$ cat config.mk
export PLATFORM = asap7
export DESIGN_NAME = stk_pipe_al_init_mb
export DESIGN_NICKNAME = d
export VERILOG_FILES = /design/src/rtl/stk_pipe_al_init_mb.sv
export SDC_FILE = /design/constraint.sdc
export NUM_CORES = 1
export LEC_CHECK = 0
export BUFFER_PORTS_ARGS = -buffer_cell BUFx2_ASAP7_75t_R
export CORE_MARGIN = 1.2
export CORE_UTILIZATION = 53
export CORNER = TC
export CTS_CLUSTER_SIZE = 28
export DETAILED_ROUTE_END_ITERATION = 10
export HOLD_SLACK_MARGIN = 6.0
export PLACE_DENSITY = 0.9
export SYNTH_ARGS = -nofsm -noshare
export SYNTH_HDL_FRONTEND = slang
export SYNTH_SLANG_ARGS = --single-unit
$ cat constraint.sdc
# times in ps, capacitances in fF
create_clock -name clk -period 330 [get_ports clk]
set_clock_uncertainty 5 [all_clocks]
set_input_delay 0 -clock clk [delete_from_list [all_inputs] [get_ports clk]]
set_output_delay 0 -clock clk [all_outputs]
set_load 0.5 [all_outputs]
$ cat src/rtl/stk_pipe_al_init_mb.sv
// Multi-bank memory initialiser: walks every line of each enabled bank, issuing per-bank
// write requests that hold until granted, filling with identity or linked-list data.
module stk_pipe_al_init_mb #(
    parameter int unsigned BANKS_N = 2,
    parameter int unsigned LINES_N = 256,
    parameter int unsigned MODE    = 0
) (
    input  logic                       clk,
    input  logic                       rst,
    input  logic                       i_init,
    input  logic [BANKS_N-1:0]         i_bank_en,
    input  logic [BANKS_N-1:0]         i_wr_rdy,
    output logic [BANKS_N-1:0]         o_init_wen_r,
    output logic [$clog2(LINES_N)-1:0] o_init_waddr_r,
    output logic [$clog2(LINES_N)-1:0] o_init_wdata_r,
    output logic                       o_busy_r,
    output logic                       o_done_r
);

    localparam int unsigned LINE_W = $clog2(LINES_N);
    localparam logic [LINE_W-1:0] ADDR_LAST = LINE_W'(LINES_N - 1);

    typedef enum logic [1:0] {StIdle, StPrep, StBusy, StDone} state_e;

    state_e              state_q, state_d;
    logic [BANKS_N-1:0]  mask_q, mask_d;
    logic [BANKS_N-1:0]  pend_q, pend_d;
    logic [BANKS_N-1:0]  pend_left;
    logic [LINE_W-1:0]   addr_q, addr_d;
    logic [LINE_W-1:0]   data_q, data_d;
    logic                busy_q, busy_d;
    logic                done_q, done_d;

    // pend_q doubles as the write-enable output, so it is kept zero outside BUSY.
    always_comb begin
        state_d   = state_q;
        mask_d    = mask_q;
        pend_d    = pend_q;
        addr_d    = addr_q;
        busy_d    = busy_q;
        done_d    = 1'b0;
        pend_left = pend_q & ~i_wr_rdy;

        if (i_init) begin
            state_d = StPrep;
            mask_d  = i_bank_en;
            pend_d  = '0;
            addr_d  = '0;
            busy_d  = 1'b1;
        end else begin
            unique case (state_q)
                StIdle: begin
                    pend_d = '0;
                    busy_d = 1'b0;
                end
                StPrep: begin
                    addr_d = '0;
                    pend_d = mask_q;
                    if (mask_q != '0) begin
                        state_d = StBusy;
                        busy_d  = 1'b1;
                    end else begin
                        state_d = StDone;
                        busy_d  = 1'b0;
                        done_d  = 1'b1;
                    end
                end
                StBusy: begin
                    if (pend_left != '0) begin
                        pend_d = pend_left;
                    end else if (addr_q != ADDR_LAST) begin
                        addr_d = addr_q + LINE_W'(1);
                        pend_d = mask_q;
                    end else begin
                        state_d = StDone;
                        pend_d  = '0;
                        busy_d  = 1'b0;
                        done_d  = 1'b1;
                    end
                end
                StDone: begin
                    state_d = StIdle;
                    pend_d  = '0;
                    busy_d  = 1'b0;
                end
                default: begin
                    state_d = StIdle;
                    pend_d  = '0;
                    busy_d  = 1'b0;
                end
            endcase
        end

        // Linked-list fill points each line at its successor; the last line wraps to 0.
        data_d = (MODE == 1) ? addr_d + LINE_W'(1) : addr_d;
    end

    always_ff @(posedge clk) begin
        if (rst) begin
            state_q <= StIdle;
            mask_q  <= '0;
            pend_q  <= '0;
            addr_q  <= '0;
            data_q  <= '0;
            busy_q  <= 1'b0;
            done_q  <= 1'b0;
        end else begin
            state_q <= state_d;
            mask_q  <= mask_d;
            pend_q  <= pend_d;
            addr_q  <= addr_d;
            data_q  <= data_d;
            busy_q  <= busy_d;
            done_q  <= done_d;
        end
    end

    assign o_init_wen_r   = pend_q;
    assign o_init_waddr_r = addr_q;
    assign o_init_wdata_r = data_q;
    assign o_busy_r       = busy_q;
    assign o_done_r       = done_q;

endmodule

# Yosys cells after proc, flatten, opt, wreduce, memory -nomap -nowiden
# Cells that the tools add are included.
dict set report totals {
  regBits 16
  in_bits 7
  output_inout_bits 20
  elab_cells 51
}
dict set report op_classes {
  add_sub_neg 1
  n_eq_ne 9
  muxes 20
  bitwise_logic 2
  n_reduce_logical 12
}
# op n
set op_table {}
lappend op_table {{8-bit two-way mux} 2}
lappend op_table {{8-bit one-hot mux with 2 select lines} 1}
lappend op_table {{2-bit one-hot mux with 3 select lines} 2}
lappend op_table {{1-bit two-way mux} 9}
lappend op_table {{3-bit AND reduction} 3}
lappend op_table {{8-bit by 1-bit adder with 8-bit output (second input constant)} 1}
lappend op_table {{2-bit two-way mux} 4}
lappend op_table {{8-bit inequality test (second input constant)} 1}
lappend op_table {{2-bit inequality test (second input constant)} 3}
lappend op_table {{3-bit inequality test (second input constant)} 2}
lappend op_table {{2-bit nonzero test} 3}
lappend op_table {{2-bit == test (second input constant)} 2}
lappend op_table {{4-bit nonzero test} 1}
lappend op_table {{2-bit OR reduction} 2}
lappend op_table {{1-bit one-hot mux with 3 select lines} 1}
lappend op_table {{3-bit nonzero test} 1}
lappend op_table {{2-bit bitwise AND} 1}
lappend op_table {{2-bit by 1-bit == test with 1-bit output (second input constant)} 1}
lappend op_table {{2-bit zero test} 1}
lappend op_table {{2-bit inverter} 1}
lappend op_table {{1-bit one-hot mux with 2 select lines} 1}
lappend op_table {{2-bit AND reduction} 1}

# Depth between registers and ports, before layout
# Gate-level depths: netlist of the first run.
dict set report logic_depth {
  word_depth 6
  ltp_mapped 6
}

# Worst setup path before layout of the first run
# No wires, ideal clock.
dict set report synth_path {
  path_type {register -> register}
  start {register, netlist name o_init_wdata_r[5]}
  end {register data_q[1] (netlist: o_init_wdata_r[1])}
  setup_ps 20.0
  arrival_time_ps 237.3
  required_ps 305.0
  setup_slack_ps 67.7
  path_stages_with_launch 6
  synth_period_minus_slack_ps 262.3
  path_cell_list {DFFHQNx1 > OR5x1 > OA211x2 > BUFx6f > AOI211x1 > AO211x2}
}
# item line_no
set synth_lines {}
lappend synth_lines {{to (signal assigned)} 112} ;# data_q <= data_d;
lappend synth_lines {{to (decl)} 30} ;# logic [LINE_W-1:0] data_q, data_d;

==> results of run 1 <==
report_power, final:
| part | leakage [nW] | internal (mW) | switching [mW] | total [mW] |
|---|---|---|---|---|
| clock | 0.341 | 0.0149 | 0.0192 | 0.0341 |
| sequential | 3.54 | 0.0584 | 0.00109 | 0.0594 |
| combinational | 11.3 | 0.00649 | 0.00772 | 0.0142 |
worst paths after layout:
check / cells after the start / endpoint
hold / removal: 3 / o_init_wen_r[1]
setup reg to reg: 4 / o_init_wdata_r[5]
hold reg to reg: 3 / o_busy_r
setup / recovery: 4 / o_init_wdata_r[5]
tightest hold or removal path: cells and delay by family:
kind | cells | cell delay (ps)
AO/OA/AOI/OAI | 2 | 54
buffers and inverters | 1 | 19
registers in the layout, indices dropped and copies added (netlist names):
| register | count |
|---|---|
| mask_q | 2 |
| o_busy_r | 1 |
| o_done_r | 1 |
| o_init_wdata_r | 8 |
| o_init_wen_r | 2 |
| state_q | 2 |
what timing repair did:
item                                    in CTS  in global routing
hold buffers                                 8                  0
endpoints found under the setup margin       0                  0
hold endpoints to repair                     6                  0
resized for setup                            0                  0
setup buffers                                0                  0
routing by layer:
metal  vias to the layer above  track usage, %  routed length, µm
M4                          16            2.96                 30
M3                          77            12.8                147
M2                         609            12.2                106
M7                           -               0                  0
M1                         467               -                  -
M6                           0               0                  0
M5                           0            2.53                 16
cells in the mapped netlist (2+ instances only):
library cell          instances
OR3x1_ASAP7_75t_R             7
NAND2x1_ASAP7_75t_R           3
AND3x1_ASAP7_75t_R            5
DFFHQNx1_ASAP7_75t_R         16
AO21x1_ASAP7_75t_R            7
AND4x1_ASAP7_75t_R            4
OR5x1_ASAP7_75t_R             2
AND5x1_ASAP7_75t_R            6
AOI211x1_ASAP7_75t_R          3
AND2x2_ASAP7_75t_R            2
INVx1_ASAP7_75t_R            21
OA21x2_ASAP7_75t_R            7
OA211x2_ASAP7_75t_R           5
BUFx2_ASAP7_75t_R            11
AO211x2_ASAP7_75t_R           3
OR4x1_ASAP7_75t_R             2
NOR2x1_ASAP7_75t_R            7
metrics by stage:
step	utilization [%]	instance area [µm²]	setup slack, ps	instances	power [mW]
final	68.5	17.1	48.4	180	0.108
after global routing	68.5	17.1	41.6	180	0.110
after CTS	68.5	17.1	52.1	180	0.107
after detailed placement	64.9	16.2	48.7	168	0.0748
after global placement	64.9	16.2	55.0	168	0.0744
after floorplan	-	14.4	67.7	119	0.0725
area by class of cell:
type                       instances  share of cell area (%)
tap                               36                    6.14
multi-input combinational         69                    44.7
inverter                          21                    5.38
sequential                        16                    27.3
timing repair buffer              34                    14.5
clock buffer                       4                    1.96
cells by family (layout without fill, tap and decap cells):
| kind of cell | Yosys count | after routing |
|---|---|---|
| AND/OR/NAND/NOR | 39 | 39 |
| buffers and inverters | 34 | 59 |
| AO/OA/AOI/OAI | 30 | 30 |
| flip-flops | 16 | 16 |
==> key figures, run 1 <==
Floorplan
  • Core region area: 24.9 µm²
  • Die extent in x: 7.62 µm
  • Number of top-level pins: 27
  • Die Area: 58.0 µm²
  • Count of standard-cell rows: 18
  • Die height: 7.62 µm
  • Initial cell density of the core: 57.9%

Yosys
  • Netlist Area Pre-Place: 14.4 µm²
  • Biggest area contributors in the synthesized netlist: DFFHQNx1_ASAP7_75t_R (32%), INVx1_ASAP7_75t_R (6.4%), BUFx2_ASAP7_75t_R (5.6%), OA21x2_ASAP7_75t_R (4.9%), AND5x1_ASAP7_75t_R (4.8%)
  • Share of the synthesized area in compound gates (AO/OA/AOI/OAI): 27.1%
  • Synthesized flop and latch total: 16
  • Simple-gate area share of the yosys netlist: 25.9%
  • Syn_area_per_cell: 0.121 µm²
  • Proportion of synthesized chip area in sequential cells: 32.3%
  • Total nets after synthesis: 126
  • Area share of the largest cell type after synthesis: 32.3%
  • Largest family of logic cells by synthesized area: compound AO/OA/AOI/OAI gates
  • Fraction of registers with async set/reset: 0%
  • Area leader, netlist: DFFHQNx1_ASAP7_75t_R
  • Synth unique cells: 25
  • Most common flop cell mapped by yosys: DFFHQNx1_ASAP7_75t_R
  • Parity-gate share of the synthesized area counting xor and xnor cells: 0%
  • Number of warnings reported in the yosys synthesis log: 1
  • Arithmetic-cell share of the synthesized area counting full adders, half adders and majority gates: 0%
  • Cells after synthesis: 119

Critical path
  • Data arrival, critical path: 314 ps
  • Cell at the slowest stage of the critical path: DFFHQNx1_ASAP7_75t_R
  • Setup CP Type: flop to flop
  • Critical path origin: o_init_wdata_r[5]
  • Source of the worst register-to-register timing path: o_init_wdata_r[5]
  • Cell family with the largest share of critical-path delay: compound AO/OA/AOI/OAI gates
  • Worst path required time: 362 ps
  • CP Max Fanout: 16
  • Count of buffering cells on the critical path with inverters included: 0
  • Cells along the critical path: OR5x1, OA211x2, AOI211x1, AO211x2
  • Register-to-Register Setup Slack: 48 ps
  • Slowest stage delay, CP: 70 ps
  • Startpoint type of the worst setup path: flop
  • Setup crit end kind: flop

Clocking
  • Clock Pin Slew Worst Setup and Hold Paths: 31 ps
  • Total number of H-tree levels: 1
  • Root buffer cell: BUFx2_ASAP7_75t_R
  • TritonCTS clock tree: built
  • Clock Sink Count: 16
  • CTS buffer count: 3
  • Clock Path Buffers: 2
  • Source-to-sink clock delay at the later pin of the worst-skew pair: 45 ps

Cells and area
  • Final #Nets: 152
  • Layout cell share with drive strength beyond 1: 41.0%
  • ANT cells: 0
  • Highest-count cells in the layout ignoring fill and taps: BUFx2_ASAP7_75t_R (37), INVx1_ASAP7_75t_R (21), DFFHQNx1_ASAP7_75t_R (16)
  • Area of all sequential standard cells: 4.67 µm²
  • Final-layout fill cell count: 128
  • Area delta synth->final: 18.4%
  • Most frequent standard cell in the layout excluding fill and tap cells: BUFx2_ASAP7_75t_R
  • Total area of multi-input combinational cells: 7.64 µm²

Pwr
  • Pwr Density: 6310 mW/mm²
  • IR drop worst, VDD: 0.00325 V
  • Reported leakage power: 15.1 nW

Global routing
  • Global-route wire length before repair: 470 µm
  • Number of global-route vias before repair: 1080
  • Pin count of the biggest net entering global routing: 17
  • Grt total ovfl: 0
  • Total routing usage reported by global routing: 6.25%

Detailed routing
  • Routed wirelength normalized by instance count: 1.67 µm
  • Iteration-0 DRC Markers: 47
  • Wire length reported by the detailed router: 301 µm
  • DRC violation count after routing: 0
  • Detail Route Antenna Nets: 0
  • Count of TritonRoute iterations in the first routing pass: 3
  • Number of vias per cell after detailed routing: 6.49
  • Count of vias placed by the detailed router: 1169

Timing
  • Slew at the pin with the worst max-slew slack: 90.3 ps
  • Setup repair after global routing missed its margin: false
  • Upper clock frequency limit: 3550 MHz
  • Fin crit share: 85.3%
  • Setup TNS after final layout: 0 ps
  • Final count of pins violating max slew: 0
  • Relative slew margins: 71.8%
  • Post-Route Hold Slack: 6.26 ps
  • Minimum clock period: 282 ps
  • Hold Fails Final Rpt: 0
  • Final setup fails: 0

Placement
  • Routability congestion estimate from global placement: 0.455
  • Total half-perimeter wirelength after legalization and detailed placement: 224 µm
  • Port Buffer Count: 26

Worst hold path
  • Tightest Hold Check Type: input pin to flop
  • Worst hold start: i_wr_rdy[0]

Run status
  • Status: completed

Run
  • Number of maximum-capacitance constraint violations: 0
Note: power is estimated with default switching activity, not from simulation.
==> run 2, diff against run 1 <==
Settings changed: CORE_UTILIZATION 53 to 48, PLACE_DENSITY 0.9 to 0.86.
Clock period 330 ps to 250 ps, I/O delays scaled along.
==> run 2 against run 1 <==
  * Combinational power grew 37%
  * Setup slack lost 38 ps
  * Flip-flop and latch count is the same
  * Via count grew 3.3%
  * Sequential power grew 32%
  * Global-route usage grew 0.25 points
  * Critical path depth grew 1
  * Utilization shrank 3.6 points
  * Non-clock buffer count grew 10
  * First-iteration DRC count shrank 51%
  * Maximum frequency grew 18%
  * Final area grew 5.2%
  * Critical endpoint is now o_init_wen_r[1]
  * Largest power group unchanged
==> key figures, run 2 (synthesis gave the netlist of run 1 again) <==
Run status
  • Status: completed

Pwr
  • IR drop worst, VDD: 0.00454 V (+40%)
  • Reported leakage power: 17.3 nW (+14%)
  • Post-layout total power: 134 µW (+24%)
  • Pwr Density: 7460 mW/mm² (+18%)

Detailed routing
  • M4 routed WL: 35 µm (+17%)
  • Iteration-0 DRC Markers: 23 (-51%)
  • Detail Route Antenna Nets: 0 (unchanged)
  • Routed wirelength normalized by instance count: 1.58 µm (-5.4%)
  • Wire length reported by the detailed router: 302 µm (+0.33%)
  • M2 wire length: 96 µm (-9.4%)
  • DR WL M3: 152 µm (+3.4%)
  • Max Used Layer: M5
  • DRC violation count after routing: 0 (unchanged)
  • Count of vias placed by the detailed router: 1207 (+3.3%)
  • Number of vias per cell after detailed routing: 6.32 (-2.7%)
  • Count of TritonRoute iterations in the first routing pass: 4 (+1)

Floorplan
  • Count of standard-cell rows: 19 (+1)
  • Die extent in x: 7.88 µm (+3.5%)
  • Die height: 7.88 µm (+3.5%)
  • Core region area: 27.7 µm² (+11%)
  • Initial cell density of the core: 52.1% (-5.8 points)
  • Die Area: 62.1 µm² (+7.1%)
  • Number of top-level pins: 27 (unchanged)

Timing
  • Hold Fails Final Rpt: 0 (unchanged)
  • Upper clock frequency limit: 4170 MHz (+18%)
  • Setup repair after global routing missed its margin: false
  • Relative slew margins: 73.4% (+1.6 points)
  • Minimum clock period: 240 ps (-42.0 ps)
  • Fin crit share: 95.8% (+10 points)
  • Final count of pins violating max slew: 0 (unchanged)
  • Slew at the pin with the worst max-slew slack: 85.2 ps (-5.11 ps)
  • Final setup fails: 0 (unchanged)

Clocking
  • Root buffer cell: BUFx2_ASAP7_75t_R
  • TritonCTS clock tree: built
  • Clock Path Buffers: 2 (unchanged)
  • Cts repair resizes: 0 (unchanged)
  • Clock Pin Slew Worst Setup and Hold Paths: 28 ps (-2 ps)
  • Total number of H-tree levels: 1 (unchanged)
  • Clock Sink Count: 16 (unchanged)
  • Source-to-sink clock delay at the later pin of the worst-skew pair: 44 ps (about the same)
  • CTS buffer count: 3 (unchanged)

Worst hold path
  • Tightest Hold Check Type: input pin to flop
  • Worst hold start: i_wr_rdy[1]
  • Worst hold path cell count: 3 (unchanged)
  • Worst Hold Endpoint: o_init_wen_r[0]

Cells and area
  • Post-route standard cell area excluding fillers: 18.0 µm² (+5.2%)
  • Area delta synth->final: 24.5%
  • Final #Nets: 162 (+6.6%)
  • Most frequent standard cell in the layout excluding fill and tap cells: BUFx2_ASAP7_75t_R
  • Number of flip-flops under the largest register name: 8 (unchanged)
  • Highest-count cells in the layout ignoring fill and taps: BUFx2_ASAP7_75t_R (36), INVx1_ASAP7_75t_R (21), DFFHQNx1_ASAP7_75t_R (16), BUFx3_ASAP7_75t_R (10)
  • Layout cell share with drive strength beyond 1: 44.4% (+3.5 points)
  • ANT cells: 0 (unchanged)

Critical path
  • CP Max Fanout: 15 (-1)
  • Slowest stage delay, CP: 66 ps (-4 ps)
  • Cell at the slowest stage of the critical path: DFFHQNx1_ASAP7_75t_R
  • Reg2Reg Depth: 5 (+1)
  • Count of buffering cells on the critical path with inverters included: 1 (+1)
  • Startpoint type of the worst setup path: flop
  • Source of the worst register-to-register timing path: o_init_wdata_r[3]
  • Setup crit end kind: flop
  • Data arrival, critical path: 276 ps (-38 ps)
  • Setup CP Type: flop to flop
  • Worst R2R End: o_init_wen_r[1]
  • Register-to-Register Setup Slack: 10 ps (-38 ps)
  • Worst path required time: 286 ps (-76 ps)
  • Cells along the critical path: OR5x1, OA211x2, BUFx6f, OA21x2, OA211x2
  • Cell type with the highest occurrence count on the critical path: OA211x2_ASAP7_75t_R
  • Cell family with the largest share of critical-path delay: compound AO/OA/AOI/OAI gates

Global routing
  • Global-route wire length before repair: 501 µm (+6.6%)
  • Grt total ovfl: 0 (unchanged)
  • Total routing usage reported by global routing: 6.51% (+0.25 points)
  • Number of global-route vias before repair: 1191 (+10%)
  • Pin count of the biggest net entering global routing: 16 (-1)

Run
  • Number of maximum-capacitance constraint violations: 0 (unchanged)

Placement
  • Post-place instance area: 17.2 µm² (+6.1%)
  • Port Buffer Count: 26 (unchanged)
  • Total half-perimeter wirelength after legalization and detailed placement: 229 µm (+2.4%)
  • Routability congestion estimate from global placement: 0.479 (+5.3%)
-- run 2: area by class of cell --
| cell class | count | area (µm²) |
|---|---|---|
| well taps | 38 | 1.11 |
| repair buffers | 44 | 3.43 |
| inverters | 21 | 0.919 |
| fillers | 157 | 9.72 |
| multi-input cells | 69 | 7.64 |
| flip-flops and latches | 16 | 4.67 |
| clock buffers | 3 | 0.219 |
-- run 2: what timing repair did --
action                                 in CTS  in global routing
setup buffers                               0                  1
setup endpoints to repair                   0                  3
hold buffers                                7                  0
endpoints found under the hold margin       6                  0
-- run 2: worst max-delay path by stage --
| stage | start | to | slack (ps) | cells past startpoint |
|---|---|---|---|---|
| finish | o_init_wdata_r[3] | o_init_wen_r[1] | 10 | 5 |
| CTS | o_init_wdata_r[7] | o_init_wdata_r[1] | 8 | 4 |
| global route | o_init_wdata_r[3] | o_init_wdata_r[1] | 5 | 4 |
| detailed placement | o_init_wdata_r[7] | o_init_wdata_r[1] | 6 | 4 |
| floorplan | o_init_wdata_r[5] | o_init_wdata_r[1] | -10 | 5 |
| global placement | o_init_wdata_r[7] | o_init_wdata_r[1] | 12 | 4 |
-- run 2: worst reg2reg max path, delay by kind of cell, from the launching register on --
kind | cells | stage delay, ps
flops | 1 | 66
simple gates | 1 | 48
compound gates | 3 | 93
buf+inv | 1 | 25
-- run 2: report_power, final --
part / switching (mW) / internal, mW
clock: 0.0239 / 0.0125
sequential: 0.00132 / 0.0771
combinational: 0.0103 / 0.00908
-- run 2: metrics by stage --
stage	utilization, %	TNS (ps)	hold WS (ps)	worst slack, ps	cells
after floorplan	-	-31.0	7.32	-9.91	119
after global placement	61.9	0	32.8	11.7	180
after detailed placement	61.9	0	33.0	5.97	180
after CTS	64.6	0	8.26	8.10	190
after global routing	64.9	0	7.06	4.54	191
final	64.9	0	8.87	10.5	191
-- run 2: layer usage --
metal  up-vias  track usage, %
M1         486               -
M2         602            12.5
M3          95            13.7
M4          24            2.41
M5           0            3.04
M6           0               0
M7           -               0
==> run 3, diff against run 2 <==
Settings changed: REMOVE_ABC_BUFFERS set to 1.
==> run 3 against run 2 <==
  * Via count increased by 0.41%
  * Maximum frequency decreased by 0.85%
  * Count of clock-buffer cells in the layout increased by 1
  * Flip-flop and latch count unchanged
  * Global-route usage decreased by 0.17 points
  * Non-clock buffer count increased by 2
  * Hold slack improved by 2.0 ps
  * Sequential share of layout area decreased by 0.37 points
  * Critical path depth decreased by 1
  * Combinational power increased by 3%
  * Power increased by 7.3%
  * Largest cell class unchanged
  * Highest routed layer unchanged
==> key figures, run 3 (synthesis gave the netlist of run 1 again) <==
Timing
  • Setup repair after global routing missed its margin: false
  • Minimum clock period: 242 ps (+2.05 ps)
  • Hold Fails Final Rpt: 0 (unchanged)
  • Fin crit share: 96.6% (+0.82 points)
  • Post-Route Hold Slack: 10.8 ps (+1.95 ps)
  • Relative slew margins: 74.3% (+0.96 points)
  • Final setup fails: 0 (unchanged)
  • Final count of pins violating max slew: 0 (unchanged)
  • Slew at the pin with the worst max-slew slack: 82.1 ps (-3.07 ps)
  • Upper clock frequency limit: 4140 MHz (-0.85%)

Cells and area
  • Final design utilization: 65.8% (+0.95 points)
  • Layout cell share with drive strength beyond 1: 45.5% (+1.1 points)
  • Number of flip-flops under the largest register name: 8 (unchanged)
  • ANT cells: 0 (unchanged)
  • Final #Nets: 164 (+1.2%)
  • Most frequent standard cell in the layout excluding fill and tap cells: BUFx2_ASAP7_75t_R
  • Highest-count cells in the layout ignoring fill and taps: BUFx2_ASAP7_75t_R (38), INVx1_ASAP7_75t_R (21), DFFHQNx1_ASAP7_75t_R (16), BUFx3_ASAP7_75t_R (10)
  • Area delta synth->final: 26.4%
  • Number of non-filler instances in the completed layout: 194 (+1.6%)

Critical path
  • Register-to-Register Setup Slack: 8 ps (-2 ps)
  • Source of the worst register-to-register timing path: o_init_wdata_r[3]
  • Data arrival, critical path: 271 ps (-5 ps)
  • Reg2Reg Depth: 4 (-1)
  • CP Max Fanout: 4 (-11)
  • Setup CP Type: flop to flop
  • Worst path required time: 279 ps (-7 ps)
  • Startpoint type of the worst setup path: flop
  • Setup crit end kind: flop
  • Worst R2R End: o_init_wdata_r[1]

Detailed routing
  • Detail Route Antenna Nets: 0 (unchanged)
  • Count of TritonRoute iterations in the first routing pass: 2 (-2)
  • Wire length reported by the detailed router: 299 µm (-0.99%)
  • Number of vias per cell after detailed routing: 6.25 (-1.1%)
  • DRC violation count after routing: 0 (unchanged)
  • Routed wirelength normalized by instance count: 1.54 µm (-2.5%)
  • Iteration-0 DRC Markers: 47 (+100%)
  • Count of vias placed by the detailed router: 1212 (+0.41%)

Floorplan
  • Die height: 7.88 µm (unchanged)
  • Die Area: 62.1 µm² (unchanged)
  • Die extent in x: 7.88 µm (unchanged)
  • Count of standard-cell rows: 19 (unchanged)
  • Initial cell density of the core: 52.1% (unchanged)
  • Number of top-level pins: 27 (unchanged)
  • Core region area: 27.7 µm² (unchanged)

Placement
  • Total half-perimeter wirelength after legalization and detailed placement: 232 µm (+1.4%)
  • Number of cells after detailed placement: 181 (+0.56%)
  • Routability congestion estimate from global placement: 0.481 (+0.35%)
  • Port Buffer Count: 26 (unchanged)

Clocking
  • TritonCTS clock tree: built
  • Root buffer cell: BUFx2_ASAP7_75t_R
  • Cts repair resizes: 0 (unchanged)
  • Clock Sink Count: 16 (unchanged)
  • CTS buffer count: 3 (unchanged)
  • Clock Pin Slew Worst Setup and Hold Paths: 31 ps (+3 ps)
  • Source-to-sink clock delay at the later pin of the worst-skew pair: 45 ps (about the same)
  • Clock Path Buffers: 2 (unchanged)
  • Total number of H-tree levels: 1 (unchanged)

Pwr
  • Reported leakage power: 17.6 nW (+1.6%)
  • Pwr Density: 7890 mW/mm² (+5.8%)
  • Post-layout total power: 144 µW (+7.3%)
  • IR drop worst, VDD: 0.00328 V (-28%)

Worst hold path
  • Worst Hold Endpoint: mask_q[0]
  • Tightest Hold Check Type: input pin to flop
  • Worst hold start: i_init
  • Worst hold path cell count: 3 (unchanged)

Global routing
  • Global-route wire length before repair: 497 µm (-0.80%)
  • Number of global-route vias before repair: 1168 (-1.9%)
  • Total routing usage reported by global routing: 6.33% (-0.17 points)
  • Pin count of the biggest net entering global routing: 16 (unchanged)
  • Grt total ovfl: 0 (unchanged)

Run status
  • Status: completed

Run
  • Number of maximum-capacitance constraint violations: 0 (unchanged)
## run 3: area by class of cell
type                            instances  area, µm²
Clock buffer                            4      0.335
Fill cell                             148       9.46
Inverter                               21      0.919
Multi-Input combinational cell         69       7.64
Sequential cell                        16       4.67
Tap cell                               38       1.11
Timing Repair Buffer                   46       3.57
## run 3: repair_timing
item                                   in CTS  in global routing
setup endpoints to repair                   0                  1
hold buffers                                8                  1
setup buffers                               0                  0
endpoints found under the hold margin       7                  1
## run 3: worst max-delay path by stage
stage	start	end	slack, ps
6_report	o_init_wdata_r[3]	o_init_wdata_r[1]	8
5_1_grt	o_init_wdata_r[3]	o_init_wdata_r[5]	1
4_1_cts	o_init_wdata_r[7]	o_init_wdata_r[3]	6
3_5_place_dp	o_init_wdata_r[7]	o_init_wdata_r[1]	8
3_3_place_gp	o_init_wdata_r[7]	o_init_wdata_r[1]	11
2_1_floorplan	o_init_wdata_r[5]	o_init_wdata_r[1]	-14
## run 3: power breakdown
group          total, mW  switching (mW)  leakage (nW)  internal (mW)
sequential        0.0784         0.00137          3.54         0.0770
clock             0.0457          0.0260         0.341         0.0197
combinational     0.0199          0.0104          13.7        0.00947
total              0.144          0.0378          17.6          0.106
## run 3: through the flow
step,setup TNS [ps],area (µm²),worst slack [ps]
after floorplan,-48.7,13.2,-14.2
after global placement,0,17.2,11.0
after detailed placement,0,17.2,7.51
after CTS,0,18.2,6.24
after global routing,0,18.2,1.12
final,0,18.2,8.42
## run 3: worst max-delay path: stages, from the launching register on
cell	delay, ps
DFFHQNx1_ASAP7_75t_R	63
OR5x1_ASAP7_75t_R	54
OA211x2_ASAP7_75t_R	38
AOI211x1_ASAP7_75t_R	33
AO211x2_ASAP7_75t_R	36
## run 3: per-layer routing
metal  GRT usage [%]  wire, µm
M2              12.8       108
M3              13.1       144
M4              2.62        30
M5              2.40        16
M6                 0         0
M7                 0         0
